File: config.mk
export PLATFORM = ihp-sg13g2
export DESIGN_NAME = matmul_seq
export DESIGN_NICKNAME = d
export VERILOG_FILES = /design/src/rtl/matmul_seq.sv
export SDC_FILE = /design/constraint.sdc
export NUM_CORES = 1
export LEC_CHECK = 0
export BUFFER_PORTS_ARGS = -buffer_cell sg13g2_buf_2
export CORE_MARGIN = 20
export CORE_UTILIZATION = 42
export CTS_BUF_LIST = sg13g2_buf_8
export DETAILED_ROUTE_END_ITERATION = 12
export PLACE_DENSITY = 0.68
export SYNTH_ARGS = -nofsm -noshare
export SYNTH_HDL_FRONTEND = slang
export SYNTH_SLANG_ARGS = --single-unit
File: constraint.sdc
create_clock -name clk -period 1 [get_ports clk]
set_clock_uncertainty 0.2 [all_clocks]
set_input_delay 0.2 -clock clk [delete_from_list [all_inputs] [get_ports clk]]
set_output_delay 0.2 -clock clk [all_outputs]
set_load 0.01 [all_outputs]
File: src/rtl/matmul_seq.sv
// Sequencer for an N x N x N matrix multiply: A/B read addresses, MAC strobes, C write strobes.
// Optional macro MATMUL_SEQ_START_EDGE_EN: treat start as a level and trigger on its rising edge.
module matmul_seq #(
  parameter int N  = 4,
  parameter int AW = $clog2(N)
) (
  input  logic            clk,
  input  logic            rst_n,
  input  logic            start,
  output logic [2*AW-1:0] a_addr,
  output logic [2*AW-1:0] b_addr,
  output logic            addr_vld,
  output logic            mac_en,
  output logic            mac_clr,
  output logic            c_we,
  output logic [2*AW-1:0] c_addr,
  output logic            busy,
  output logic            done
);

  localparam int CW = 2 * AW;

  typedef enum logic [1:0] {S_IDLE, S_RUN, S_DRAIN, S_DONE} state_t;

  state_t          r_state;
  logic [AW-1:0]   r_i, r_j, r_k;
  logic            r_drain;
  logic            r_addr_vld, r_busy, r_done;
  logic [CW-1:0]   r_a_addr, r_b_addr;
  logic            r_mac_en, r_mac_clr, r_we_p1, r_c_we;
  logic [CW-1:0]   r_caddr_p1, r_c_addr;
  logic [AW-1:0]   w_i_nxt, w_j_nxt, w_k_nxt;
  logic            w_last_i, w_last_j, w_last_k;
  logic            w_trig;

  function automatic logic [CW-1:0] flat_idx(input logic [AW-1:0] row, input logic [AW-1:0] col);
    flat_idx = CW'(row) * CW'(N) + CW'(col);
  endfunction

`ifdef MATMUL_SEQ_START_EDGE_EN
  logic r_start_s1, r_start_s2;

  // Register the raw level and keep one previous sample for rising-edge detection.
  always_ff @(posedge clk or negedge rst_n) begin
    if (!rst_n) begin
      r_start_s1 <= 1'b0;
      r_start_s2 <= 1'b0;
    end else begin
      r_start_s1 <= start;
      r_start_s2 <= r_start_s1;
    end
  end

  assign w_trig = r_start_s1 & ~r_start_s2;
`else
  assign w_trig = start;
`endif

  assign w_last_i = (r_i == AW'(N - 1));
  assign w_last_j = (r_j == AW'(N - 1));
  assign w_last_k = (r_k == AW'(N - 1));

  // k is innermost, then j, then i.
  always_comb begin
    w_k_nxt = r_k + AW'(1);
    w_j_nxt = r_j;
    w_i_nxt = r_i;
    if (w_last_k) begin
      w_k_nxt = '0;
      if (w_last_j) begin
        w_j_nxt = '0;
        w_i_nxt = r_i + AW'(1);
      end else begin
        w_j_nxt = r_j + AW'(1);
      end
    end else begin
      w_j_nxt = r_j;
    end
  end

  // Control FSM; addresses are registered from the next loop indices.
  always_ff @(posedge clk or negedge rst_n) begin
    if (!rst_n) begin
      r_state    <= S_IDLE;
      r_i        <= '0;
      r_j        <= '0;
      r_k        <= '0;
      r_drain    <= 1'b0;
      r_addr_vld <= 1'b0;
      r_a_addr   <= '0;
      r_b_addr   <= '0;
      r_busy     <= 1'b0;
      r_done     <= 1'b0;
    end else begin
      case (r_state)
        S_IDLE: begin
          r_done <= 1'b0;
          if (w_trig) begin
            r_state    <= S_RUN;
            r_i        <= '0;
            r_j        <= '0;
            r_k        <= '0;
            r_addr_vld <= 1'b1;
            r_a_addr   <= '0;
            r_b_addr   <= '0;
            r_busy     <= 1'b1;
          end else begin
            r_state <= S_IDLE;
          end
        end
        S_RUN: begin
          if (w_last_i && w_last_j && w_last_k) begin
            r_state    <= S_DRAIN;
            r_i        <= '0;
            r_j        <= '0;
            r_k        <= '0;
            r_drain    <= 1'b0;
            r_addr_vld <= 1'b0;
            r_a_addr   <= '0;
            r_b_addr   <= '0;
          end else begin
            r_i      <= w_i_nxt;
            r_j      <= w_j_nxt;
            r_k      <= w_k_nxt;
            r_a_addr <= flat_idx(w_i_nxt, w_k_nxt);
            r_b_addr <= flat_idx(w_k_nxt, w_j_nxt);
          end
        end
        S_DRAIN: begin
          if (r_drain) begin
            r_state <= S_DONE;
            r_done  <= 1'b1;
            r_busy  <= 1'b0;
          end else begin
            r_drain <= 1'b1;
          end
        end
        S_DONE: begin
          r_done  <= 1'b0;
          r_state <= S_IDLE;
        end
        default: begin
          r_state    <= S_IDLE;
          r_addr_vld <= 1'b0;
          r_busy     <= 1'b0;
          r_done     <= 1'b0;
        end
      endcase
    end
  end

  // Two-stage strobe pipeline aligned to 1-cycle RAM read and MAC accumulate.
  always_ff @(posedge clk or negedge rst_n) begin
    if (!rst_n) begin
      r_mac_en   <= 1'b0;
      r_mac_clr  <= 1'b0;
      r_we_p1    <= 1'b0;
      r_caddr_p1 <= '0;
      r_c_we     <= 1'b0;
      r_c_addr   <= '0;
    end else begin
      r_mac_en   <= r_addr_vld;
      r_mac_clr  <= r_addr_vld & (r_k == '0);
      r_we_p1    <= r_addr_vld & w_last_k;
      r_caddr_p1 <= r_addr_vld ? flat_idx(r_i, r_j) : '0;
      r_c_we     <= r_we_p1;
      r_c_addr   <= r_caddr_p1;
    end
  end

  assign a_addr   = r_a_addr;
  assign b_addr   = r_b_addr;
  assign addr_vld = r_addr_vld;
  assign mac_en   = r_mac_en;
  assign mac_clr  = r_mac_clr;
  assign c_we     = r_c_we;
  assign c_addr   = r_c_addr;
  assign busy     = r_busy;
  assign done     = r_done;

endmodule

---- Word-level counts from Yosys, hierarchy flattened ----
Cells that the tools add are included.
word-level totals
  register bits after elaboration ......... 32
  input port bits ......................... 3
  output and inout port bits .............. 18
cells by class
  $add $sub $neg .......................... 6
  equality and inequality tests ........... 9
  muxes and demuxes ....................... 30
  bitwise logic cells ..................... 2
  reductions and logical operators ........ 15
operators with widths
  kind                   count
  $mux W2                11
  $mux W4                4
  $pmux W4 S2            2
  $add A4 B2 Y4          3
  $pmux W2 S2            3
  $eq A2 B2 Y1 const B   5
  $pmux W1 S2            4
  $pmux W2 S4            1
  $reduce_and A2 Y1      4
  $reduce_bool A2 Y1     4
  $add A2 B1 Y2 const B  3
  $ne A2 B2 Y1 const B   3
  $reduce_and A3 Y1      2
  $mux W1                5
  $logic_not A2 Y1       2
  $and A1 B1 Y1          2
  $eq A2 B1 Y1 const B   1
  $logic_and A1 B1 Y1    2
  $reduce_or A2 Y1       1

---- Longest topological paths before layout ----
Gate-level depths: netlist of the first run.
  depth in word-level cells ............... 6
  depth in mapped cells ................... 5

---- Least setup slack after synthesis of the first run ----
No wires, ideal clock.
  path type ............................... flip-flop to flip-flop
  start point ............................. register r_state[0]
  end point ............................... register r_i[0]
  library setup time ...................... 0.117 ns
  arrival time ............................ 0.728 ns
  required time ........................... 0.683 ns
  path slack .............................. -0.045 ns
  cell stages (with the launch flop) ...... 6
  buffers on the path ..................... 1
  period minus slack after synthesis ...... 1.045 ns
  cells stage by stage .................... dfrbpq_1 buf_16 nor2b_2 nand3_1 nor3_1 a21o_1
between the ends
  word-level cells in the longest chain between the ends .. 3
  elaborated cells between the ends (all ways) .. 6
  classes of those cells .................. 2 x eq/ne; 1 x mux; 3 x reduce/logical
RTL lines
  element                                                                     line  RTL
  from (decl)                                                                 25    state_t r_state;
  from (signal assigned)                                                      84    r_state <= S_IDLE;
  from (signal assigned)                                                      99    r_state <= S_RUN;
  from (signal assigned)                                                      108   r_state <= S_IDLE;
  $eq A2 B1 Y1 / $logic_not A2 Y1 (equally long branches)                     95    case (r_state)
  $reduce_bool A2 Y1 (no source line) / $ne A2 B2 Y1 (equally long branches)  --
  $reduce_and A2 Y1 (no source line)                                          --
  to (signal assigned)                                                        122   r_i <= w_i_nxt;
  to (decl)                                                                   26    logic [AW-1:0] r_i, r_j, r_k;
Parallel ways exist; a longest one is shown, timed or not.
A chain may end at the register's enable or synchronous reset.

---- Worst setup path in the final report of the first run ----
  start point ............................. register r_k[0]
  end point ............................... register r_i[1]
between the ends
  word-level cells in the longest chain between the ends .. 4
  elaborated cells between the ends (all ways) .. 5
  classes of those cells .................. 1 x eq/ne; 3 x mux; 1 x reduce/logical
RTL lines
  element                                                line     RTL
  from (decl)                                            26
  from (signal assigned)                                 124      r_k <= w_k_nxt;
  $eq A2 B2 Y1 *                                         61       assign w_last_k = (r_k == AW'(N - 1));
  $mux W2 / $logic_and A1 B1 Y1 (equally long branches)  68, 112
  $mux W2 *                                              112      if (w_last_i && w_last_j && w_last_k) begin
  $pmux W2 S2 *                                          95
Mark *: on every way between the ends. The rest lies on a longest branch, timed or not.

==> results of run 1 <==
-- power by group --
group	switching (mW)	total (mW)	internal, mW
Combinational	0.307	0.634	0.327
Clock	0.228	0.606	0.378
Sequential	0.0688	1.71	1.64
-- registers in the layout, summed over array words and instances, names as in the netlist, 2 cells and up --
register    count
r_caddr_p1      4
r_i             2
c_addr          4
r_state         2
-- through the flow --
stage          total power, mW  hold slack (ps)  TNS [ps]
2_1_floorplan             1.99            -16.4     -73.3
3_3_place_gp              2.25            -15.8     -9.49
3_5_place_dp              2.26            -15.5     -7.29
4_1_cts                   2.96             1.35     -2.46
5_1_grt                   3.07             2.33      -267
6_report                  2.95           -0.466     -11.0
-- worst max path at each step --
| stage | startpoint | to | cells past startpoint |
|---|---|---|---|
| final | r_k[0] | r_i[1] | 3 |
| after detailed placement | r_state[0] | r_i[0] | 4 |
| after global placement | r_state[0] | r_i[1] | 4 |
| after floorplan | r_state[0] | r_i[0] | 5 |
| after global routing | r_state[0] | b_addr[1] | 4 |
| after CTS | r_state[0] | b_addr[1] | 4 |
-- what timing repair did --
item / CTS / global route
hold buffers: 3 / 0
cloned: 0 / 0
setup buffers: 2 / 0
hold endpoints to repair: 3 / 0
resized for setup: 5 / 7
endpoints found under the setup margin: 6 / 12
pin swaps: 1 / 6
-- area by class of cell --
cell class / count / area share (%)
Sequential cell: 24 / 53.4
Timing Repair Buffer: 40 / 16.8
Clock buffer: 5 / 5.33
Clock inverter: 3 / 0.738
Multi-Input combinational cell: 50 / 21.6
Inverter: 8 / 2.05
-- placed cells by master, fill, tap and decap left out --
cell type	synthesis	layout
and3_1	1	1
a22oi_1	1	1
dfrbpq_1	24	20
nand2_1	8	8
nand2b_1	3	3
buf_8	0	5
dlygate4sd3_1	0	3
buf_1	2	10
nor3_1	4	2
dfrbpq_2	0	4
o21ai_1	13	13
inv_2	0	1
and2_1	2	2
nor2b_1	1	1
inv_1	8	10
nand4_1	1	1
nor2_1	4	4
buf_2	0	26
nor2b_2	1	1
a21oi_2	1	2
a21o_1	3	3
nand3_1	4	4
a21oi_1	3	2
nor3_2	0	2
buf_4	0	1
-- routing by layer --
layer | vias up | global-route usage [%] | wire, µm
Metal3 | 2 | 6.91 | 1420
Metal5 | - | 0 | 0
Metal1 | 393 | - | -
Metal2 | 316 | 9.77 | 1480
Metal4 | 0 | 0 | 4
-- logic make-up (layout without fill, tap and decap cells) --
| kind of cell | Yosys count | count (layout) | share of synthesized area (%) |
|---|---|---|---|
| compound gates | 21 | 21 | 11.7 |
| buf+inv | 12 | 56 | 8.34 |
| flops | 24 | 24 | 65.9 |
| simple gates | 29 | 29 | 14.0 |
==> results.ini, run 1 <==
[status]
status = finished with violations
violations = hold timing, setup timing

[yosys]
avgSynthCellArea_um2 = 20.7
synth_cell_types = 19
synth_most_common_cell = dfrbpq_1
synthTopCellsByArea = dfrbpq_1 (66%), o21ai_1 (6.6%), buf_16 (5.1%)
syn-instance-count = 86
syn_area_um2 = 1780
syn_nets = 89
ys_seq_area_share_pct = 65.9
synth_warnings = 1
yosys.area.top_type_share_pct = 65.9
synthFlopType = dfrbpq_1
yosysTopAreaCell = dfrbpq_1
synthTopCellsByCount = dfrbpq_1 (24), o21ai_1 (13), inv_1 (8), nand2_1 (8)
synth-seq-cells = 24

[setup_path]
r2r-start = r_k[0]
critical_path.max_fanout = 4
critical-path-max-stage-delay_ps = 210
critPathRequiredTime_ps = 810
worstPathArrival_ps = 820
cpLargestDelayFamily = compound AO/OA/AOI/OAI gates
worst-path-buf-inv = 0
cp-end-kind = register
path_cells = nand4_1 > o21ai_1 > a22oi_1
r2r_setup_slack_ps = -10
regToRegEndpoint = r_i[1]
cpMaxStageDelayCell = dfrbpq_2
ff2ff_path_depth = 3
cp-start-kind = register
critPathKind = register to register

[timing]
whs_ps = -0.466
min_period_over_period_pct = 101
setup_violations = 1
slew_headroom_pct = 93.5
fin_ws_ps = -11.0
rsz0062_at_grt = true
clock.fmax_mhz = 989
hold_violations = 2
drv_fanout = 0
maxSlewViolCount = 0
fin_crit_ps = 1010
worstMarginPinSlew_ps = 164

[detailed_routing]
drcViolationCount = 0
wire_per_inst_um = 22.3
finalWirelength_mm = 2.90
vias_per_cell = 5.47
firstDrtPassIters = 4
drt_iter0_markers = 32
postRouteAntennaNets = 0
via_count = 711

[clock_network]
numCtsBuffers = 5
htree_levels = 2
cts_sinks = 24
cts_tree = done
clk_latency_ps = 140
clkTransAtPathRegs_ps = 30
clock_path_buffers = 2
root_buffer = buf_8

[worst_hold_path]
hold_end = c_addr[3]
hold_depth = 0
worstHoldStart = r_caddr_p1[3]
hold_path.class = register to register

[place]
hpwl_mm = 2.17
gp_congestion = 0.500
dp_slack_ps = -7.29
io_buffers = 20
place_inst = 117
placed_area_um2 = 1980

[die]
die_area_um2 = 11100
core.rowCount = 16
io_pins = 21
coreArea_um2 = 3920
initial_core_util_pct = 45.5
chipWidth_um = 105
die-height_um = 105
taps = 0

[layout]
post-route-util_pct = 56.5
instances_no_fill = 130
n_fill_cell = 225
antennaDiodeCount = 0
area_growth_pct = 24.1
final_layout_size_suffix_gt1_share_pct = 32.3
multiInputGateArea_um2 = 479
nNetsFinal = 132
design_area_um2 = 2210
seqCellArea_um2 = 1180

[power_and_ir_drop]
p_leak_nw = 118
power_density_nw_per_um2 = 1330
peakVddDrop_mv = 8.46

[run]
max_cap_viol_count = 0

[global_route]
gr-total-overflow = 0
grt_pass1_vias = 724
grt_use_total_pct = 4.08
antenna_found_initial = 0
grt_start_max_net_pins = 9
grt_pass1_wl_mm = 4.65

No activity file was read; power rests on OpenSTA's default activity.
==> inputs of run 2 (changes only) <==
- CTS_BUF_LIST: sg13g2_buf_8 -> not set
==> results.ini, run 2 (synthesis results as in run 1) <==
[status]
status = finished with violations
violations = setup timing

[layout]
nNetsFinal = 133  ; +0.76%
final_common_cell = buf_2
final_layout_size_suffix_gt1_share_pct = 36.6  ; +4.3 points
antennaDiodeCount = 0  ; unchanged
final_cell_mix = buf_2 (30), dfrbpq_1 (18), o21ai_1 (13), buf_1 (13), nand2_1 (8)
area_growth_pct = 24.4

[setup_path]
regToRegEndpoint = r_drain
crit_end = r_drain
ff2ff_path_depth = 4  ; +1
critical_path.max_fanout = 4  ; unchanged
cp-end-kind = register
crit_path_start = a_addr[1]
r2r_setup_slack_ps = -30  ; -20 ps
cp-start-kind = register
worstPathArrival_ps = 910  ; +90 ps
critPathKind = register to register
critPathRequiredTime_ps = 880  ; +70 ps
r2r-start = a_addr[1]

[die]
die-height_um = 105  ; unchanged
initial_core_util_pct = 45.5  ; unchanged
taps = 0  ; unchanged
core.rowCount = 16  ; unchanged
coreArea_um2 = 3920  ; unchanged
io_pins = 21  ; unchanged
die_area_um2 = 11100  ; unchanged
chipWidth_um = 105  ; unchanged

[timing]
drv_fanout = 0  ; unchanged
setup_violations = 4  ; +3
fin_crit_ps = 1030  ; +17.0 ps
maxSlewViolCount = 0  ; unchanged
rsz0062_at_grt = true
worstMarginPinSlew_ps = 165  ; +1.21 ps
fin_ws_ps = -27.9  ; -17.0 ps
finalSetupTns_ps = -89.5  ; -78.6 ps
clock.fmax_mhz = 973  ; -1.6%
whs_ps = 2.56  ; +3.03 ps
min_period_over_period_pct = 103  ; +1.7 points
hold_violations = 0  ; -2
slew_headroom_pct = 93.4  ; about the same

[clock_network]
numCtsBuffers = 5  ; unchanged
clk_latency_ps = 190  ; +50 ps
root_buffer = buf_2
clkTransAtPathRegs_ps = 70  ; +40 ps
cts_tree = done
htree_levels = 2  ; unchanged
cts_sinks = 24  ; unchanged
clock_path_buffers = 2  ; unchanged

[global_route]
grt_pass1_wl_mm = 4.77  ; +2.5%
gr-total-overflow = 0  ; unchanged
grt_use_total_pct = 4.09  ; +0.0096 points
grt_start_max_net_pins = 8  ; -1
antenna_found_initial = 0  ; unchanged
grt_pass1_vias = 741  ; +2.3%

[power_and_ir_drop]
power_density_nw_per_um2 = 1270  ; -4.7%
peakVddDrop_mv = 6.24  ; -26%
p_clk_share_pct = 11.6  ; -9.0 points
combPwrFrac_pct = 27.9  ; +6.4 points
switchingPower_uw = 609  ; +0.84%
p_int_mw = 2.20  ; -5.8%
p_seq_share_pct = 60.5  ; +2.6 points
switching_share_pct = 21.7  ; +1.1 points
p_leak_nw = 119  ; +0.86%
finalPower_mw = 2.81  ; -4.5%

[worst_hold_path]
hold_path.class = register to register

[detailed_routing]
wire_per_inst_um = 22.7  ; +1.6%
via_count = 724  ; +1.8%
firstDrtPassIters = 4  ; unchanged
wl_metal2_mm = 1.50  ; +1.5%
wl_metal4_um = 44  ; +1000%
wl_metal3_mm = 1.43  ; +0.56%
drt_iter0_markers = 39  ; +22%
vias_per_cell = 5.53  ; +1.1%
drcViolationCount = 0  ; unchanged
finalWirelength_mm = 2.97  ; +2.4%
postRouteAntennaNets = 0  ; unchanged

[place]
hpwl_mm = 2.17  ; unchanged
gp_congestion = 0.500  ; unchanged
io_buffers = 20  ; unchanged

[run]
max_cap_viol_count = 0  ; unchanged

[run 2: how the worst min path moves through the flow]
stage	from	endpoint	slack, ps	cells after the start
finish	r_caddr_p1[0]	c_addr[0]	3	0
global route	r_we_p1	c_we	8	0
CTS	r_we_p1	c_we	3	0
detailed placement	r_caddr_p1[2]	c_addr[2]	-20	0
global placement	r_caddr_p1[3]	c_addr[3]	-20	0
floorplan	r_caddr_p1[0]	c_addr[0]	-20	0
[run 2: final cells by class]
class                           count  area [µm²]
Fill cell                         221        1700
Sequential cell                    24        1190
Multi-Input combinational cell     50         479
Timing Repair Buffer               41         441
Clock buffer                        8        67.1
Inverter                            8        45.4
[run 2: worst max-delay path: stages (launching register included)]
cell and delay (ps):
dfrbpq_2 230, nand4_1 180, nor3_2 150, buf_2 110
o21ai_1 50
[run 2: timing repair]
action / 4_1_cts / 5_1_grt
setup buffers: 5 / 1
endpoints found under the setup margin: 12 / 18
hold buffers: 0 / 0
gates resized for setup: 13 / 11
pin swaps: 2 / 5
[run 2: metal layers]
layer,share of wire [%],vias up,global-route usage [%]
Metal5,0,-,0
Metal4,1.5,0,0
Metal3,48,14,6.84
Metal2,51,314,9.91
Metal1,-,396,-
[run 2: metrics by stage]
step	area [µm²]	cells	util [%]	worst slack (ps)
after global routing	2220	131	56.6	-82.6
final	2220	131	56.6	-27.9
after global placement	1980	117	50.4	-5.34
after floorplan	1790	86	-	-36.3
after detailed placement	1980	117	50.4	-7.29
after CTS	2150	130	54.9	-5.34
[run 2: power groups by stage]
stage / Combinational, mW / Clock [mW] / Sequential (mW)
final: 0.785 / 0.325 / 1.70
after global routing: 0.853 / 0.366 / 1.71
after CTS: 0.690 / 0.331 / 1.69
after detailed placement: 0.558 / 0 / 1.70
after global placement: 0.554 / 0 / 1.70
after floorplan: 0.225 / 0 / 1.77
==> inputs of run 3 (changes only) <==
- CORE_AREA: not set -> 20 20 83 86
- CORE_MARGIN: 20 -> not set
- CORE_UTILIZATION: 42 -> not set
- DIE_AREA: not set -> 0 0 103 106
- PLACE_DENSITY: 0.68 -> 0.73
- RECOVER_POWER: not set -> 25
==> results.ini, run 3 (synthesis results as in run 1) <==
[status]
status = finished with violations
violations = setup timing

[detailed_routing]
firstDrtPassIters = 4  ; unchanged
drt_iter0_markers = 61  ; +56%
vias_per_cell = 5.49  ; -0.74%
finalWirelength_mm = 3.12  ; +4.9%
via_count = 768  ; +6.1%
postRouteAntennaNets = 0  ; unchanged
drcViolationCount = 0  ; unchanged
wire_per_inst_um = 22.3  ; -1.8%

[layout]
post-route-util_pct = 61.3  ; +4.6 points
nNetsFinal = 142  ; +6.8%
final_common_cell = buf_2
antennaDiodeCount = 0  ; unchanged
instances_no_fill = 140  ; +6.9%
area_growth_pct = 29.6
final_cell_mix = buf_2 (25), buf_1 (24), dfrbpq_1 (19), o21ai_1 (13), buf_8 (8)
final_layout_size_suffix_gt1_share_pct = 31.4  ; -5.2 points

[setup_path]
critPathRequiredTime_ps = 900  ; +20 ps
path_cells = nand2_1 > buf_1 > nor3_1 > a21o_1
worstPathArrival_ps = 930  ; +20 ps
critical_path.max_fanout = 4  ; unchanged
cp-start-kind = register
critPathKind = register to register
cpMaxStageDelayCell = dfrbpq_1
critical-path-max-stage-delay_ps = 210  ; -20 ps
cp-end-kind = register

[place]
place_inst = 117  ; unchanged
io_buffers = 20  ; unchanged
hpwl_mm = 2.18  ; +0.21%
gp_congestion = 0.506  ; +1.2%

[power_and_ir_drop]
peakVddDrop_mv = 7.74  ; +24%
p_leak_nw = 110  ; -7.6%
power_density_nw_per_um2 = 1260  ; -0.77%

[clock_network]
htree_levels = 2  ; unchanged
numCtsBuffers = 5  ; unchanged
clock_path_buffers = 2  ; unchanged
root_buffer = buf_2
cts_sinks = 24  ; unchanged
clk_latency_ps = 210  ; +20 ps
clkTransAtPathRegs_ps = 70  ; about the same
cts_tree = done

[global_route]
antenna_found_initial = 0  ; unchanged
grt_start_max_net_pins = 9  ; +1
grt_pass1_wl_mm = 4.72  ; -0.90%
grt_pass1_vias = 784  ; +5.8%
grt_use_total_pct = 4.18  ; +0.093 points
gr-total-overflow = 0  ; unchanged

[die]
initial_core_util_pct = 47.3  ; +1.8 points
die_area_um2 = 10900  ; -1.3%
io_pins = 21  ; unchanged
coreArea_um2 = 3770  ; -3.7%
die-height_um = 106  ; +0.79%
core.rowCount = 16  ; unchanged
taps = 0  ; unchanged
chipWidth_um = 103  ; -2.1%

[timing]
setup_violations = 7  ; +3
hold_violations = 0  ; unchanged
worstMarginPinSlew_ps = 226  ; +60.9 ps
maxSlewViolCount = 0  ; unchanged
clock.fmax_mhz = 962  ; -1.1%
drv_fanout = 0  ; unchanged
slew_headroom_pct = 91.0  ; -2.4 points
fin_crit_ps = 1040  ; +11.8 ps
fin_ws_ps = -39.7  ; -11.8 ps
rsz0062_at_grt = true
min_period_over_period_pct = 104  ; +1.2 points

[run]
max_cap_viol_count = 0  ; unchanged

[worst_hold_path]
hold_path.class = register to register

## run 3: cell count changes in the layout (fill, tap and decap cells not counted), sizes merged
cell         change
buf              +8
dlygate4sd3      +1
## run 3: repair_timing
action / CTS / global route
gates resized for setup: 14 / 10
setup endpoints to repair: 10 / 19
setup buffers: 9 / 5
pin swaps: 4 / 5
hold endpoints to repair: 0 / 4
hold buffers: 0 / 1
## run 3: critical path: cells and delay by family (launching register included)
kind / cells / cell delay [ps]
AND/OR/NAND/NOR: 2 / 280
flip-flops: 1 / 210
buffers and inverters: 1 / 130
AO/OA/AOI/OAI: 1 / 110
## run 3: final timing paths
kind,from,end,slack (ps),cells after the start
max,r_j[0],r_i[0],-40,4
max in group asynchronous,rst_n,r_j[0],120,2
min,r_caddr_p1[0],c_addr[0],1,0
min reg2reg,r_caddr_p1[0],c_addr[0],1,0
min in group asynchronous,rst_n,r_caddr_p1[1],140,2
max reg2reg,r_j[0],r_i[0],-40,4
## run 3: through the flow
| step | instance area [µm²] | TNS (ps) | hold WS [ps] | power, mW | worst slack, ps |
|---|---|---|---|---|---|
| after floorplan | 1790 | -73.3 | -16.4 | 1.99 | -36.3 |
| after global placement | 1980 | 0 | -15.7 | 2.25 | 14.4 |
| after detailed placement | 1980 | -18.1 | -15.8 | 2.27 | -12.3 |
| after CTS | 2190 | -6.84 | 2.02 | 2.76 | -5.28 |
| after global routing | 2310 | -659 | 5.50 | 3.04 | -81.7 |
| final | 2310 | -133 | 1.08 | 2.91 | -39.7 |
## run 3: metal layers
metal / track usage, % / vias up / routed length [µm] / share of wire [%]
Metal5: 0 / - / 0 / 0
Metal4: 0 / 0 / 69 / 2.2
Metal3: 6.81 / 12 / 1450 / 46
Metal2: 10.4 / 342 / 1600 / 51
Metal1: - / 414 / - / -
## run 3: report_power, final
part           internal [mW]  switching [mW]
sequential              1.62          0.0731
combinational          0.520           0.355
clock                  0.134           0.205
total                   2.28           0.633
## run 3: area by class of cell
class	count	area (µm²)
sequential	24	1180
timing repair buffer	50	539
clock buffer	8	67.1
fill	186	1460
multi-input combinational	50	475
inverter	8	45.4
